<file path="config.mk">
export PLATFORM = asap7
export DESIGN_NAME = chroma_key_calibrator_flat
export DESIGN_NICKNAME = d
export VERILOG_FILES = /design/src/rtl/chroma_key_calibrator_pkg.sv /design/src/rtl/chroma_key_calibrator_if.sv /design/src/rtl/chroma_key_calibrator_cal_window_accum.sv /design/src/rtl/chroma_key_calibrator.sv /design/src/flat_wrapper.sv
export SDC_FILE = /design/constraint.sdc
export NUM_CORES = 1
export LEC_CHECK = 0
export BUFFER_PORTS_ARGS = -buffer_cell BUFx2_ASAP7_75t_R
export CAP_MARGIN = 20
export CORE_UTILIZATION = 54
export CORNER = TC
export CTS_BUF_LIST = BUFx4_ASAP7_75t_R
export DETAILED_ROUTE_END_ITERATION = 12
export GPL_ROUTABILITY_DRIVEN = 0
export MAX_ROUTING_LAYER = M5
export PLACE_DENSITY = 0.84
export SYNTH_ARGS = -nofsm -noshare
export SYNTH_HDL_FRONTEND = slang
export SYNTH_SLANG_ARGS = --single-unit
</file>
<file path="constraint.sdc">
# times in ps, capacitances in fF
create_clock -name clk -period 300 [get_ports clk]
set_clock_uncertainty 10 [all_clocks]
set_input_delay 60 -clock clk [delete_from_list [all_inputs] [get_ports clk]]
set_output_delay 60 -clock clk [all_outputs]
set_load 1 [all_outputs]
</file>
<file path="src/rtl/chroma_key_calibrator_pkg.sv">
// Shared constants for the chroma-key calibrator and matcher: nominal thresholds,
// HSV field positions and the calibrator FSM encoding.
package chroma_key_calibrator_pkg;

  localparam int PIX_W  = 8;
  localparam int HSV_W  = 3 * PIX_W;

  localparam logic [PIX_W-1:0] H_NOM     = 8'd85;
  localparam logic [PIX_W-1:0] S_NOM     = 8'd94;
  localparam logic [PIX_W-1:0] V_NOM     = 8'd202;
  localparam logic [PIX_W-1:0] RANGE_NOM = 8'd50;

  localparam int H_MSB = 23;
  localparam int H_LSB = 16;
  localparam int S_MSB = 15;
  localparam int S_LSB = 8;
  localparam int V_MSB = 7;
  localparam int V_LSB = 0;

  typedef enum logic [1:0] {
    ST_IDLE   = 2'd0,
    ST_ARM    = 2'd1,
    ST_SAMPLE = 2'd2,
    ST_DONE   = 2'd3
  } cal_state_t;

endpackage

</file>
<file path="src/rtl/chroma_key_calibrator_if.sv">
// Pixel-stream inputs and calibration results of the chroma-key calibrator.
interface chroma_key_calibrator_if;
  import chroma_key_calibrator_pkg::*;

  logic             vsync;
  logic [10:0]      hcount;
  logic [9:0]       vcount;
  logic [HSV_W-1:0] hsv_in;
  logic             calib_start;
  logic [PIX_W-1:0] h_nom;
  logic [PIX_W-1:0] s_nom;
  logic [PIX_W-1:0] v_nom;
  logic [PIX_W-1:0] range_out;
  logic             busy;
  logic             cal_valid;
  logic             cal_err;

  modport master (
    output vsync, hcount, vcount, hsv_in, calib_start,
    input  h_nom, s_nom, v_nom, range_out, busy, cal_valid, cal_err
  );

  modport slave (
    input  vsync, hcount, vcount, hsv_in, calib_start,
    output h_nom, s_nom, v_nom, range_out, busy, cal_valid, cal_err
  );

endinterface

</file>
<file path="src/rtl/chroma_key_calibrator_cal_window_accum.sv">
// One colour channel of the calibration window: sums samples and exposes the
// truncated mean over 2^(2*WIN_LOG2) samples.
module cal_window_accum
  import chroma_key_calibrator_pkg::*;
#(
  parameter int WIN_LOG2 = 4
) (
  input  logic             clk,
  input  logic             rst_n,
  input  logic             clr,
  input  logic             en,
  input  logic [PIX_W-1:0] din,
  output logic [PIX_W-1:0] mean
);

  localparam int ACC_W = PIX_W + 2 * WIN_LOG2;

  logic [ACC_W-1:0] acc;

  always_ff @(posedge clk) begin
    if (!rst_n) begin
      acc <= '0;
    end else if (clr) begin
      acc <= '0;
    end else if (en) begin
      acc <= acc + ACC_W'(din);
    end
  end

  // Dividing by the sample count is just taking the top byte.
  assign mean = acc[ACC_W-1 -: PIX_W];

endmodule

</file>
<file path="src/rtl/chroma_key_calibrator.sv">
// Chroma-key calibrator: averages HSV over a fixed window for one frame and
// publishes the means as nominal thresholds. `define CAL_MINMAX_EN adds H min/max range tracking.
module chroma_key_calibrator
  import chroma_key_calibrator_pkg::*;
#(
  parameter int WIN_X0   = 480,
  parameter int WIN_Y0   = 352,
  parameter int WIN_LOG2 = 4
) (
  input  logic                    clk,
  input  logic                    rst_n,
  chroma_key_calibrator_if.slave  bus
);

  localparam int              CNT_W    = 2 * WIN_LOG2 + 1;
  localparam int              WIN_SIDE = 1 << WIN_LOG2;
  localparam logic [CNT_W-1:0] CNT_LAST = CNT_W'((1 << (2 * WIN_LOG2)) - 1);

  cal_state_t       state, state_nx;
  logic             vsync_q;
  logic             vsync_fall;
  logic             in_win;
  logic             acc_clr;
  logic             acc_en;
  logic             err_nx;
  logic [CNT_W-1:0] cnt;
  logic [PIX_W-1:0] h_pix, s_pix, v_pix;
  logic [PIX_W-1:0] h_mean, s_mean, v_mean;
  logic [PIX_W-1:0] h_nom_q, s_nom_q, v_nom_q;
  logic             cal_valid_q, cal_err_q;

  assign h_pix = bus.hsv_in[H_MSB:H_LSB];
  assign s_pix = bus.hsv_in[S_MSB:S_LSB];
  assign v_pix = bus.hsv_in[V_MSB:V_LSB];

  assign vsync_fall = vsync_q & ~bus.vsync;
  assign in_win = (int'(bus.hcount) >= WIN_X0) && (int'(bus.hcount) <= WIN_X0 + WIN_SIDE - 1) &&
                  (int'(bus.vcount) >= WIN_Y0) && (int'(bus.vcount) <= WIN_Y0 + WIN_SIDE - 1);

  always_comb begin
    state_nx = state;
    acc_clr  = 1'b0;
    acc_en   = 1'b0;
    err_nx   = 1'b0;
    case (state)
      ST_IDLE: begin
        if (bus.calib_start) state_nx = ST_ARM;
      end
      ST_ARM: begin
        if (vsync_fall) begin
          state_nx = ST_SAMPLE;
          acc_clr  = 1'b1;
        end
      end
      ST_SAMPLE: begin
        acc_en = in_win;
        // A completing sample beats a simultaneous frame boundary.
        if (in_win && (cnt == CNT_LAST)) begin
          state_nx = ST_DONE;
        end else if (vsync_fall) begin
          state_nx = ST_IDLE;
          err_nx   = 1'b1;
        end
      end
      ST_DONE: state_nx = ST_IDLE;
      default: state_nx = ST_IDLE;
    endcase
  end

  always_ff @(posedge clk) begin
    if (!rst_n) begin
      state       <= ST_IDLE;
      vsync_q     <= 1'b1;
      cnt         <= '0;
      h_nom_q     <= H_NOM;
      s_nom_q     <= S_NOM;
      v_nom_q     <= V_NOM;
      cal_valid_q <= 1'b0;
      cal_err_q   <= 1'b0;
    end else begin
      state       <= state_nx;
      vsync_q     <= bus.vsync;
      cal_err_q   <= err_nx;
      cal_valid_q <= (state == ST_DONE);
      if (acc_clr) begin
        cnt <= '0;
      end else if (acc_en) begin
        cnt <= cnt + 1'b1;
      end
      if (state == ST_DONE) begin
        h_nom_q <= h_mean;
        s_nom_q <= s_mean;
        v_nom_q <= v_mean;
      end
    end
  end

  cal_window_accum #(.WIN_LOG2(WIN_LOG2)) u_acc_h (
    .clk(clk), .rst_n(rst_n), .clr(acc_clr), .en(acc_en), .din(h_pix), .mean(h_mean)
  );
  cal_window_accum #(.WIN_LOG2(WIN_LOG2)) u_acc_s (
    .clk(clk), .rst_n(rst_n), .clr(acc_clr), .en(acc_en), .din(s_pix), .mean(s_mean)
  );
  cal_window_accum #(.WIN_LOG2(WIN_LOG2)) u_acc_v (
    .clk(clk), .rst_n(rst_n), .clr(acc_clr), .en(acc_en), .din(v_pix), .mean(v_mean)
  );

`ifdef CAL_MINMAX_EN
  logic [PIX_W-1:0] h_min, h_max, range_q;

  always_ff @(posedge clk) begin
    if (!rst_n) begin
      h_min   <= 8'hFF;
      h_max   <= 8'h00;
      range_q <= RANGE_NOM;
    end else begin
      if (acc_clr) begin
        h_min <= 8'hFF;
        h_max <= 8'h00;
      end else if (acc_en) begin
        if (h_pix < h_min) h_min <= h_pix;
        if (h_pix > h_max) h_max <= h_pix;
      end
      // Half the observed hue spread becomes the suggested +/- range.
      if (state == ST_DONE) range_q <= 8'(h_max - h_min) >> 1;
    end
  end

  assign bus.range_out = range_q;
`else
  assign bus.range_out = RANGE_NOM;
`endif

  assign bus.h_nom     = h_nom_q;
  assign bus.s_nom     = s_nom_q;
  assign bus.v_nom     = v_nom_q;
  assign bus.busy      = (state != ST_IDLE);
  assign bus.cal_valid = cal_valid_q;
  assign bus.cal_err   = cal_err_q;

endmodule

</file>
<file path="src/flat_wrapper.sv">
// flat-port wrapper written by rule: the top's interface ports become plain ports
module chroma_key_calibrator_flat import chroma_key_calibrator_pkg::*;
#(
  parameter int WIN_X0   = 480,
  parameter int WIN_Y0   = 352,
  parameter int WIN_LOG2 = 4
)
  (clk, rst_n, bus_vsync, bus_hcount, bus_vcount, bus_hsv_in, bus_calib_start, bus_h_nom, bus_s_nom, bus_v_nom, bus_range_out, bus_busy, bus_cal_valid, bus_cal_err);
  chroma_key_calibrator_if bus_i ();
  input  logic clk;
  input  logic rst_n;
  input wire logic [$bits(bus_i.vsync)-1:0] bus_vsync;
  input wire logic [$bits(bus_i.hcount)-1:0] bus_hcount;
  input wire logic [$bits(bus_i.vcount)-1:0] bus_vcount;
  input wire logic [$bits(bus_i.hsv_in)-1:0] bus_hsv_in;
  input wire logic [$bits(bus_i.calib_start)-1:0] bus_calib_start;
  output wire logic [$bits(bus_i.h_nom)-1:0] bus_h_nom;
  output wire logic [$bits(bus_i.s_nom)-1:0] bus_s_nom;
  output wire logic [$bits(bus_i.v_nom)-1:0] bus_v_nom;
  output wire logic [$bits(bus_i.range_out)-1:0] bus_range_out;
  output wire logic [$bits(bus_i.busy)-1:0] bus_busy;
  output wire logic [$bits(bus_i.cal_valid)-1:0] bus_cal_valid;
  output wire logic [$bits(bus_i.cal_err)-1:0] bus_cal_err;
  assign bus_i.vsync = bus_vsync;
  assign bus_i.hcount = bus_hcount;
  assign bus_i.vcount = bus_vcount;
  assign bus_i.hsv_in = bus_hsv_in;
  assign bus_i.calib_start = bus_calib_start;
  assign bus_h_nom = bus_i.h_nom;
  assign bus_s_nom = bus_i.s_nom;
  assign bus_v_nom = bus_i.v_nom;
  assign bus_range_out = bus_i.range_out;
  assign bus_busy = bus_i.busy;
  assign bus_cal_valid = bus_i.cal_valid;
  assign bus_cal_err = bus_i.cal_err;
  chroma_key_calibrator #(.WIN_X0(WIN_X0), .WIN_Y0(WIN_Y0), .WIN_LOG2(WIN_LOG2)) u_core (.clk(clk), .rst_n(rst_n), .bus(bus_i));
endmodule
</file>
==> results_dict.tcl, run 1 <==
set metrics [dict create \
    ant_nets 0 \
    cp.arrival_ps 351 \
    synth.avg_cell_area_sq_um 0.116 \
    power.total_w 0.000670 \
    synth_seq_area_share 0.281 \
    violations "negative setup slack" \
    yosys_warnings 1 \
    syn_area_sq_um 89.2 \
    io_pins 84 \
    slowest_stage "DFFHQNx1" \
    multi_input_area_sq_um 57.2 \
    timing.fmax_mhz 3240 \
    totalWireLength_um 1730 \
    holdPathStages 3 \
    crit_chain "INVx1 > AND2x2 > FAx1 > INVx1 > MAJx2 > AOI221x1 > OA31x2 > OR5x1 > AND3x1" \
    maxCapViolCount 0 \
    regToRegStartpoint "u_core.u_acc_v.acc[0]" \
    via_per_inst 7.07 \
    cts_root_buf "BUFx4" \
    rsz0062_at_grt "true" \
    rows 47 \
    initial_core_util 0.550 \
    crit_path_max_fanout 7 \
    antennaDiodeCount 0 \
    vias 7249 \
    synthTopCellsByArea "DFFHQNx1 (28%), NAND2x1 (8.6%), AND3x1 (5.1%)" \
    place_area_sq_um 104 \
    cts_made_buffers 9 \
    hold_slack_ps 6.11 \
    first_global_vias 6573 \
    critPathMaxStageDelay_ps 59 \
    register_area_sq_um 25.1 \
    final_nets 980 \
    grt_max_degree 33 \
    final-hold-violation-count 0 \
    slew_viol_final 0 \
    synth_ff_type "DFFHQNx1" \
    grt_usage 0.123 \
    cp_num_buf_inv 2 \
    dr.pass1.iters 3 \
    endpoint "u_core.u_acc_v.acc[10]" \
    cts_hold_buf 0 \
    ys_types 43 \
    cp_num_cells 9 \
    fillers 894 \
    area_growth_pct 20.0 \
    relSlewSlack 0.689 \
    crit_type "reg2reg" \
    peakVddDrop_mv 2.12 \
    overflow 0 \
    r2r_end "u_core.u_acc_v.acc[10]" \
    synth_top_area_cell "DFFHQNx1" \
    synth_commonest_cells "INVx1 (96), NAND2x1 (88), DFFHQNx1 (86)" \
    die_width_um 14.9 \
    worstSetupStartpoint "u_core.u_acc_v.acc[0]" \
    max-clock-path-buffers 2 \
    grt_first_pass_wirelength_um 2870 \
    die_h_um 14.9 \
    min_path_type "in2reg" \
    core_sq_um 162 \
    leakage_nw 113 \
    routedWlPerCell_um 1.69 \
    r2r_slack_ps -8 \
    cp.required_ps 343 \
    cts.htree.levels 3 \
    drive_gt1_frac 0.386 \
    io_buffers 67 \
    netlist.area_leader.share 0.281 \
    min_period_ps 308 \
    cts.sinks 86 \
    reg2regPathDepth 9 \
    dp_hpwl_um 1340 \
    insertion_delay_ps 65 \
    route.detailed.drc 0 \
    crit_top_cell "INVx1" \
    tritoncts "done" \
    worst_slack_ps -8.19 \
    critical-path-top-delay-family "simple AND/OR/NAND/NOR gates" \
    synthMostInstantiatedCell "INVx1" \
    tightest_slew_ps 99.7 \
    critPathLaunchType "flop" \
    die_area_sq_um 221 \
    end_kind "flop" \
    stdcell_area_sq_um 107 \
    ys_seq_elements 86 \
    outcome "complete, but fails checks" \
    fin_crit_sh 1.03 \
    drt_iter0_drc 223 \
    netlist_instances 767 \
    setup_viol_count_final 14 \
    ys_async_sr_fraction 0 \
    clkTransAtPathRegs_ps 25 \
    powerDensity_nw_per_um2 6260 \
]
## metal layers
metal | wire (um) | track usage | up-vias
M1 | - | - | 2985
M2 | 728 | 0.236 | 3837
M3 | 815 | 0.182 | 387
M4 | 145 | 0.0164 | 40
M5 | 40 | 0.0240 | 0
M6 | 0 | - | 0
M7 | 0 | - | -
## stage by stage
step                       util  TNS (ps)  setup slack, ps  std cells
after floorplan               -     -13.5            -6.14        773
after global placement    0.641      -802            -27.3       1001
after detailed placement  0.641      -902            -28.5       1001
after CTS                 0.653     -35.5            -8.87       1023
after global routing      0.659      -286            -21.5       1026
final                     0.659     -50.1            -8.19       1026
## area by class of cell
cell class,count,area share
sequential,86,0.234
tap,94,0.0256
tie,8,0.00327
timing repair buffer,182,0.150
clock buffer,11,0.0105
inverter,97,0.0398
multi-input combinational,544,0.534
clock inverter,4,0.00272
## where the power goes
group	internal, W	switching, W	leakage, nW
clock network	0.0000708	0.000117	1.62
registers	0.000350	0.00000830	18.8
logic	0.0000593	0.0000642	92.1
total	0.000480	0.000190	113
## registers in the layout, indices dropped and copies added, names as in the netlist
register / count
u_core.u_acc_v.acc: 16
u_core.bus.cal_err: 1
u_core.bus.s_nom: 8
u_core.vsync_q: 1
u_core.state: 2
u_core.bus.h_nom: 8
u_core.bus.v_nom: 8
u_core.u_acc_s.acc: 16
u_core.bus.cal_valid: 1
u_core.u_acc_h.acc: 16
u_core.cnt: 9
## tightest hold or removal path, delay by kind of cell
kind,cells,cell delay [ps]
buffers and inverters,2,27
and+or+nand+nor,1,9
## layout by cell type (no fill, tap or decap), drive strengths merged, types with 21 or more instances in the layout
cell type / netlist / routed
BUF: 38 / 193
AND2: 48 / 48
NAND2: 88 / 88
AND3: 54 / 54
DFFHQN: 86 / 86
OAI21: 29 / 29
OA211: 33 / 33
AND4: 21 / 21
OR3: 52 / 52
INV: 97 / 101
AO21: 46 / 46
## worst min-delay path by stage
stage | slack (ps) | from | to
global route | 3 | bus_vsync | u_core.vsync_q
floorplan | 53 | u_core.bus.s_nom[1] | u_core.bus.s_nom[1]
detailed placement | 55 | u_core.bus.s_nom[6] | u_core.bus.s_nom[6]
finish | 6 | bus_vsync | u_core.vsync_q
CTS | 4 | bus_vsync | u_core.vsync_q
global placement | 55 | u_core.bus.h_nom[6] | u_core.bus.h_nom[6]
## timing repair
action,in CTS,in global routing
gates resized for setup,0,9
gates cloned,0,1
endpoints found under the hold margin,0,0
setup buffers,7,4
pin swaps,17,26
setup endpoints to repair,18,36
## cell families after synthesis
| kind of cell | Yosys count | share of synthesized area |
|---|---|---|
| simple gates | 348 | 0.365 |
| compound gates | 163 | 0.214 |
| buf+inv | 135 | 0.0810 |
| flops | 86 | 0.281 |
| xor+xnor | 24 | 0.0431 |
| fa+ha+maj | 9 | 0.0157 |
| other cells | 2 | 0.000980 |
Note: power is estimated with default switching activity, not from simulation.
==> run 2, diff against run 1 <==
- BUFFER_PORTS_ARGS: -buffer_cell BUFx2_ASAP7_75t_R -> default
- DONT_BUFFER_PORTS: default -> 1
- PLACE_DENSITY: 0.84 -> 0.79
- RECOVER_POWER: default -> 25
==> run 2 against run 1 <==
  * The run still ends with negative setup slack unresolved
  * Setup slack got worse by 2.3 ps
  * Flip-flop and latch count unchanged
  * Non-clock buffer count decreased by 88
  * First-iteration DRC count decreased by 4.0%
  * Core utilization decreased by 4.5 points
  * Fmax decreased by 0.74%
  * Critical path type unchanged
  * Largest power group unchanged
==> results_dict.tcl, run 2 (synthesized netlist as in run 1, its figures left out) <==
set metrics [dict create \
    route.detailed.drc 0 \
    wl_m2_um 673 \
    first_global_vias 6615 \
    drive_gt1_frac 0.329 \
    relSlewSlack 0.690 \
    fillers 871 \
    layout.cells.most_common "INVx1" \
    core_sq_um 162 \
    fin_crit_sh 1.03 \
    area_growth_pct 11.7 \
    timing.fmax_mhz 3220 \
    crit_path_max_fanout 7 \
    final_cell_mix "INVx1 (94), NAND2x1 (88), DFFHQNx1 (86)" \
    maxCapViolCount 0 \
    route.m3.wl_um 898 \
    max-clock-path-buffers 2 \
    multi_input_area_sq_um 57.2 \
    dr.pass1.iters 4 \
    io_buffers 0 \
    antennaDiodeCount 0 \
    dp_hpwl_um 1390 \
    cp.required_ps 343 \
    tightest_slew_ps 99.1 \
    routed-wl-m4_um 182 \
    routedWlPerCell_um 1.95 \
    end_kind "flop" \
    die_width_um 14.9 \
    ant_nets 0 \
    grt_first_pass_wirelength_um 2990 \
    largest_registers "u_core.u_acc_h.acc: 16 flops, u_core.u_acc_s.acc: 16 flops, u_core.u_acc_v.acc: 16 flops" \
    overflow 0 \
    die_h_um 14.9 \
    clkTransAtPathRegs_ps 26 \
    critPathLaunchType "flop" \
    leakage_nw 102 \
    cts.sinks 86 \
    worst_slack_ps -10.5 \
    grt_max_degree 40 \
    initial_core_util 0.550 \
    totalWireLength_um 1830 \
    dp_slack_ps -20.5 \
    drt_iter0_drc 214 \
    cts_root_buf "BUFx4" \
    register_area_sq_um 25.1 \
    rows 47 \
    via_per_inst 7.46 \
    outcome "complete, but fails checks" \
    tritoncts "done" \
    grt_usage 0.129 \
    setup_viol_count_final 12 \
    insertion_delay_ps 66 \
    peakVddDrop_mv 2.56 \
    min_path_type "in2reg" \
    violations "negative setup slack" \
    io_pins 84 \
    power.total_w 0.000635 \
    crit_type "reg2reg" \
    die_area_sq_um 221 \
    rsz0062_at_grt "true" \
    cp.arrival_ps 354 \
    final_nets 892 \
    slew_viol_final 0 \
    powerDensity_nw_per_um2 6370 \
    min_period_ps 310 \
    vias 6988 \
    final-hold-violation-count 0 \
    cts.htree.levels 3 \
    cts_made_buffers 9 \
]
==> run 2: cell types whose count changed in the layout (fill, tap and decap cells not counted), moves of 3 or more <==
cell / delta
BUFx6f: -3
INVx2: +3
BUFx3: -28
BUFx2: -55
==> run 2: through the flow <==
step           instance area (sq um)  std cells  hold WS (ps)  setup TNS, ps  utilization
2_1_floorplan                   89.6        773          53.1          -13.5            -
3_3_place_gp                    96.0        900          48.7          -84.4        0.591
3_5_place_dp                    96.0        900          49.4           -161        0.591
4_1_cts                         98.3        925        -0.111          -47.8        0.606
5_1_grt                         99.7        937          2.41           -270        0.614
6_report                        99.7        937          5.25          -78.4        0.614
==> run 2: layer usage <==
metal,part of all wire,track usage,up-vias
M1,-,-,2805
M4,0.10,0.0282,59
M7,0,-,-
M2,0.37,0.219,3709
M3,0.49,0.202,415
M5,0.041,0.0339,0
M6,0,-,0
==> run 2: where the power goes <==
part           leakage (nW)  total (W)  internal [W]  switching (W)
Combinational          82.0  0.0000959     0.0000430      0.0000528
Clock                  1.46   0.000180     0.0000607       0.000120
Sequential             18.8   0.000359      0.000350     0.00000867
==> run 2: cell type report <==
class | count | area share
Clock buffer | 9 | 0.00921
Clock inverter | 5 | 0.00365
Inverter | 97 | 0.0430
Multi-Input combinational cell | 544 | 0.574
Sequential cell | 86 | 0.251
Tap cell | 94 | 0.0275
Tie cell | 8 | 0.00351
Timing Repair Buffer | 94 | 0.0879
==> run 2: repair_timing <==
action | CTS | global route
hold endpoints to repair | 21 | 3
cloned | 0 | 2
pin swaps | 20 | 34
hold buffers | 4 | 5
setup buffers | 8 | 5
endpoints found under the setup margin | 19 | 36
resized for setup | 4 | 10
==> run 2: worst max-delay path, cell delays in order, from the launching register on <==
cell      delay [ps]
DFFHQNx1          57
INVx1             16
AND2x2            24
FAx1              21
INVx1             16
MAJx2             29
AOI221x1          23
OA31x2            41
BUFx3             24
OAI21x1           11
AND3x1            25
==> run 2: worst paths after layout <==
check | slack [ps] | end | from | cells past startpoint
worst max-delay path | -10 | u_core.u_acc_v.acc[12] | u_core.u_acc_v.acc[0] | 10
worst max register to register | -10 | u_core.u_acc_v.acc[12] | u_core.u_acc_v.acc[0] | 10
worst min-delay path | 5 | u_core.vsync_q | bus_vsync | 3
worst min register to register | 54 | u_core.bus.s_nom[2] | u_core.bus.s_nom[2] | 2
==> run 3, diff against run 2 <==
- CAP_MARGIN: 20 -> default
- CTS_BUF_LIST: BUFx4_ASAP7_75t_R -> BUFx16f_ASAP7_75t_R
==> run 3 against run 2 <==
  * The flow still finishes with violations (negative setup slack)
  * Die area did not move
  * Count of clock-buffer cells in the layout did not move
  * Sequential share of layout area fell by 0.55 points
  * Critical path depth fell by 3
  * First-iteration DRC count rose by 1.9%
  * Power rose by 28%
  * Flip-flop and latch count did not move
  * Final cell count fell by 0.43%
  * Critical endpoint is now u_core.cnt[6]
  * Setup slack improved by 1.5 ps
==> results_dict.tcl, run 3 (synthesized netlist as in run 1, its figures left out) <==
set metrics [dict create \
    rows 47 \
    r2r_slack_ps -9 \
    first_global_vias 6623 \
    finalNonFillerCells 933 \
    dp_cells 900 \
    slew_viol_final 0 \
    leakage_nw 106 \
    min_path_type "in2reg" \
    tritoncts "done" \
    clkTransAtPathRegs_ps 11 \
    critPathLaunchType "flop" \
    die_area_sq_um 221 \
    insertion_delay_ps 49 \
    end_kind "flop" \
    intPower_w 0.000611 \
    holdPathStages 1 \
    crit_path_max_fanout 7 \
    m3_usage 0.205 \
    max-clock-path-buffers 2 \
    net-switching-power_w 0.000203 \
    grt_max_degree 40 \
    crit_type "reg2reg" \
    antennaDiodeCount 0 \
    outcome "complete, but fails checks" \
    totalWireLength_um 1860 \
    reg2regPathDepth 7 \
    cp.required_ps 323 \
    violations "negative setup slack" \
    r2r_end "u_core.cnt[6]" \
    drt_iter0_drc 218 \
    swShare 0.250 \
    overflow 0 \
    m2_usage 0.219 \
    ant_nets 0 \
    area_growth_pct 14.2 \
    die_h_um 14.9 \
    cp.arrival_ps 332 \
    setup-tns-final_ps -61.0 \
    worst_slack_ps -9.01 \
    grt_use_m4 0.0293 \
    timing.fmax_mhz 3240 \
    fin_crit_sh 1.03 \
    rsz0062_at_grt "true" \
    pwr-share-clk 0.436 \
    final-hold-violation-count 0 \
    grt_first_pass_wirelength_um 2990 \
    tightest_slew_ps 95.5 \
    maxCapViolCount 0 \
    die_width_um 14.9 \
    vias 7078 \
    p_seq_frac 0.449 \
    dp_slack_ps -20.5 \
    cts_made_buffers 9 \
    min_period_ps 309 \
    min_from "rst_n" \
    globalRoute.busiestLayer "M2" \
    final_nets 888 \
    p_comb_frac 0.115 \
    powerDensity_nw_per_um2 7980 \
    route.detailed.drc 0 \
    regToRegStartpoint "u_core.state[0]" \
    setup_viol_count_final 12 \
    core_sq_um 162 \
    dp_hpwl_um 1390 \
    fillers 842 \
    cts_root_buf "BUFx16f" \
    min_to "u_core.bus.h_nom[6]" \
    routedWlPerCell_um 2.00 \
    largest_registers "u_core.u_acc_h.acc: 16 flops, u_core.u_acc_s.acc: 16 flops, u_core.u_acc_v.acc: 16 flops" \
    grt_usage 0.130 \
    layout.cells.most_common "INVx1" \
    via_per_inst 7.59 \
    dr.pass1.iters 4 \
    cts.sinks 86 \
    peakVddDrop_mv 4.01 \
    initial_core_util 0.550 \
    relSlewSlack 0.701 \
    io_pins 84 \
    io_buffers 0 \
    final_cell_mix "INVx1 (95), NAND2x1 (87), DFFHQNx1 (86)" \
    drive_gt1_frac 0.328 \
    cts.htree.levels 3 \
]
## run 3: cell count changes in the layout (fill, tap and decap cells not counted), moves of 3 or more
cell	previous run	this run
AND5x1	7	4
BUFx2	11	3
BUFx4	9	0
BUFx3	72	77
AND5x2	1	4
BUFx16f	0	9
## run 3: repair_timing
item / in CTS / in global routing
endpoints found under the setup margin: 16 / 34
setup buffers: 6 / 8
hold buffers: 1 / 0
gates resized for setup: 4 / 12
pin swaps: 14 / 34
hold endpoints to repair: 5 / 0
gates cloned: 0 / 4
## run 3: critical path: stages, from the launching register on
cell and delay, ps:
DFFHQNx1 64, INVx2 14, OR4x1 48, OR3x2 48, BUFx6f 26, OR4x1 42, NAND2x1 15, AND3x1 26
## run 3: power by group through the flow
stage | Combinational [W] | Sequential (W) | Clock, W
3_5_place_dp | 0.0000886 | 0.000374 | 0
2_1_floorplan | 0.0000844 | 0.000372 | 0
4_1_cts | 0.0000909 | 0.000366 | 0.000355
6_report | 0.0000936 | 0.000365 | 0.000355
5_1_grt | 0.0000984 | 0.000365 | 0.000367
3_3_place_gp | 0.0000865 | 0.000373 | 0
## run 3: layer usage
metal	routed length, um	part of all wire	up-vias
M1	-	-	2798
M2	672	0.36	3788
M3	924	0.50	432
M4	190	0.10	60
M5	75	0.040	0
M6	0	0	0
M7	0	0	-
## run 3: how the worst max path moves through the flow
| stage | start | end | slack [ps] | cells after the start |
|---|---|---|---|---|
| 5_1_grt | u_core.u_acc_v.acc[0] | u_core.u_acc_v.acc[12] | -17 | 10 |
| 3_3_place_gp | u_core.u_acc_v.acc[0] | u_core.u_acc_v.acc[10] | -14 | 9 |
| 6_report | u_core.state[0] | u_core.cnt[6] | -9 | 7 |
| 4_1_cts | u_core.u_acc_v.acc[0] | u_core.u_acc_v.acc[10] | -8 | 9 |
| 3_5_place_dp | u_core.u_acc_v.acc[0] | u_core.u_acc_v.acc[10] | -21 | 9 |
| 2_1_floorplan | bus_hcount[8] | u_core.u_acc_v.acc[14] | -6 | 7 |
## run 3: area by class of cell
cell class	instances	area [sq um]	share of cell area
Tap cell	94	2.74	0.0269
Clock inverter	5	0.365	0.00358
Clock buffer	9	2.89	0.0283
Inverter	97	4.27	0.0419
Tie cell	8	0.350	0.00343
Timing Repair Buffer	90	8.47	0.0831
Multi-Input combinational cell	544	57.8	0.567
Sequential cell	86	25.1	0.246
## run 3: stage by stage
step	instance area [sq um]	total power (W)	hold WS [ps]	utilization
global route	102	0.000831	1.88	0.628
finish	102	0.000814	4.84	0.628
detailed placement	96.0	0.000462	49.4	0.591
CTS	100	0.000812	0.787	0.616
floorplan	89.6	0.000456	53.1	-
global placement	96.0	0.000460	48.7	0.591
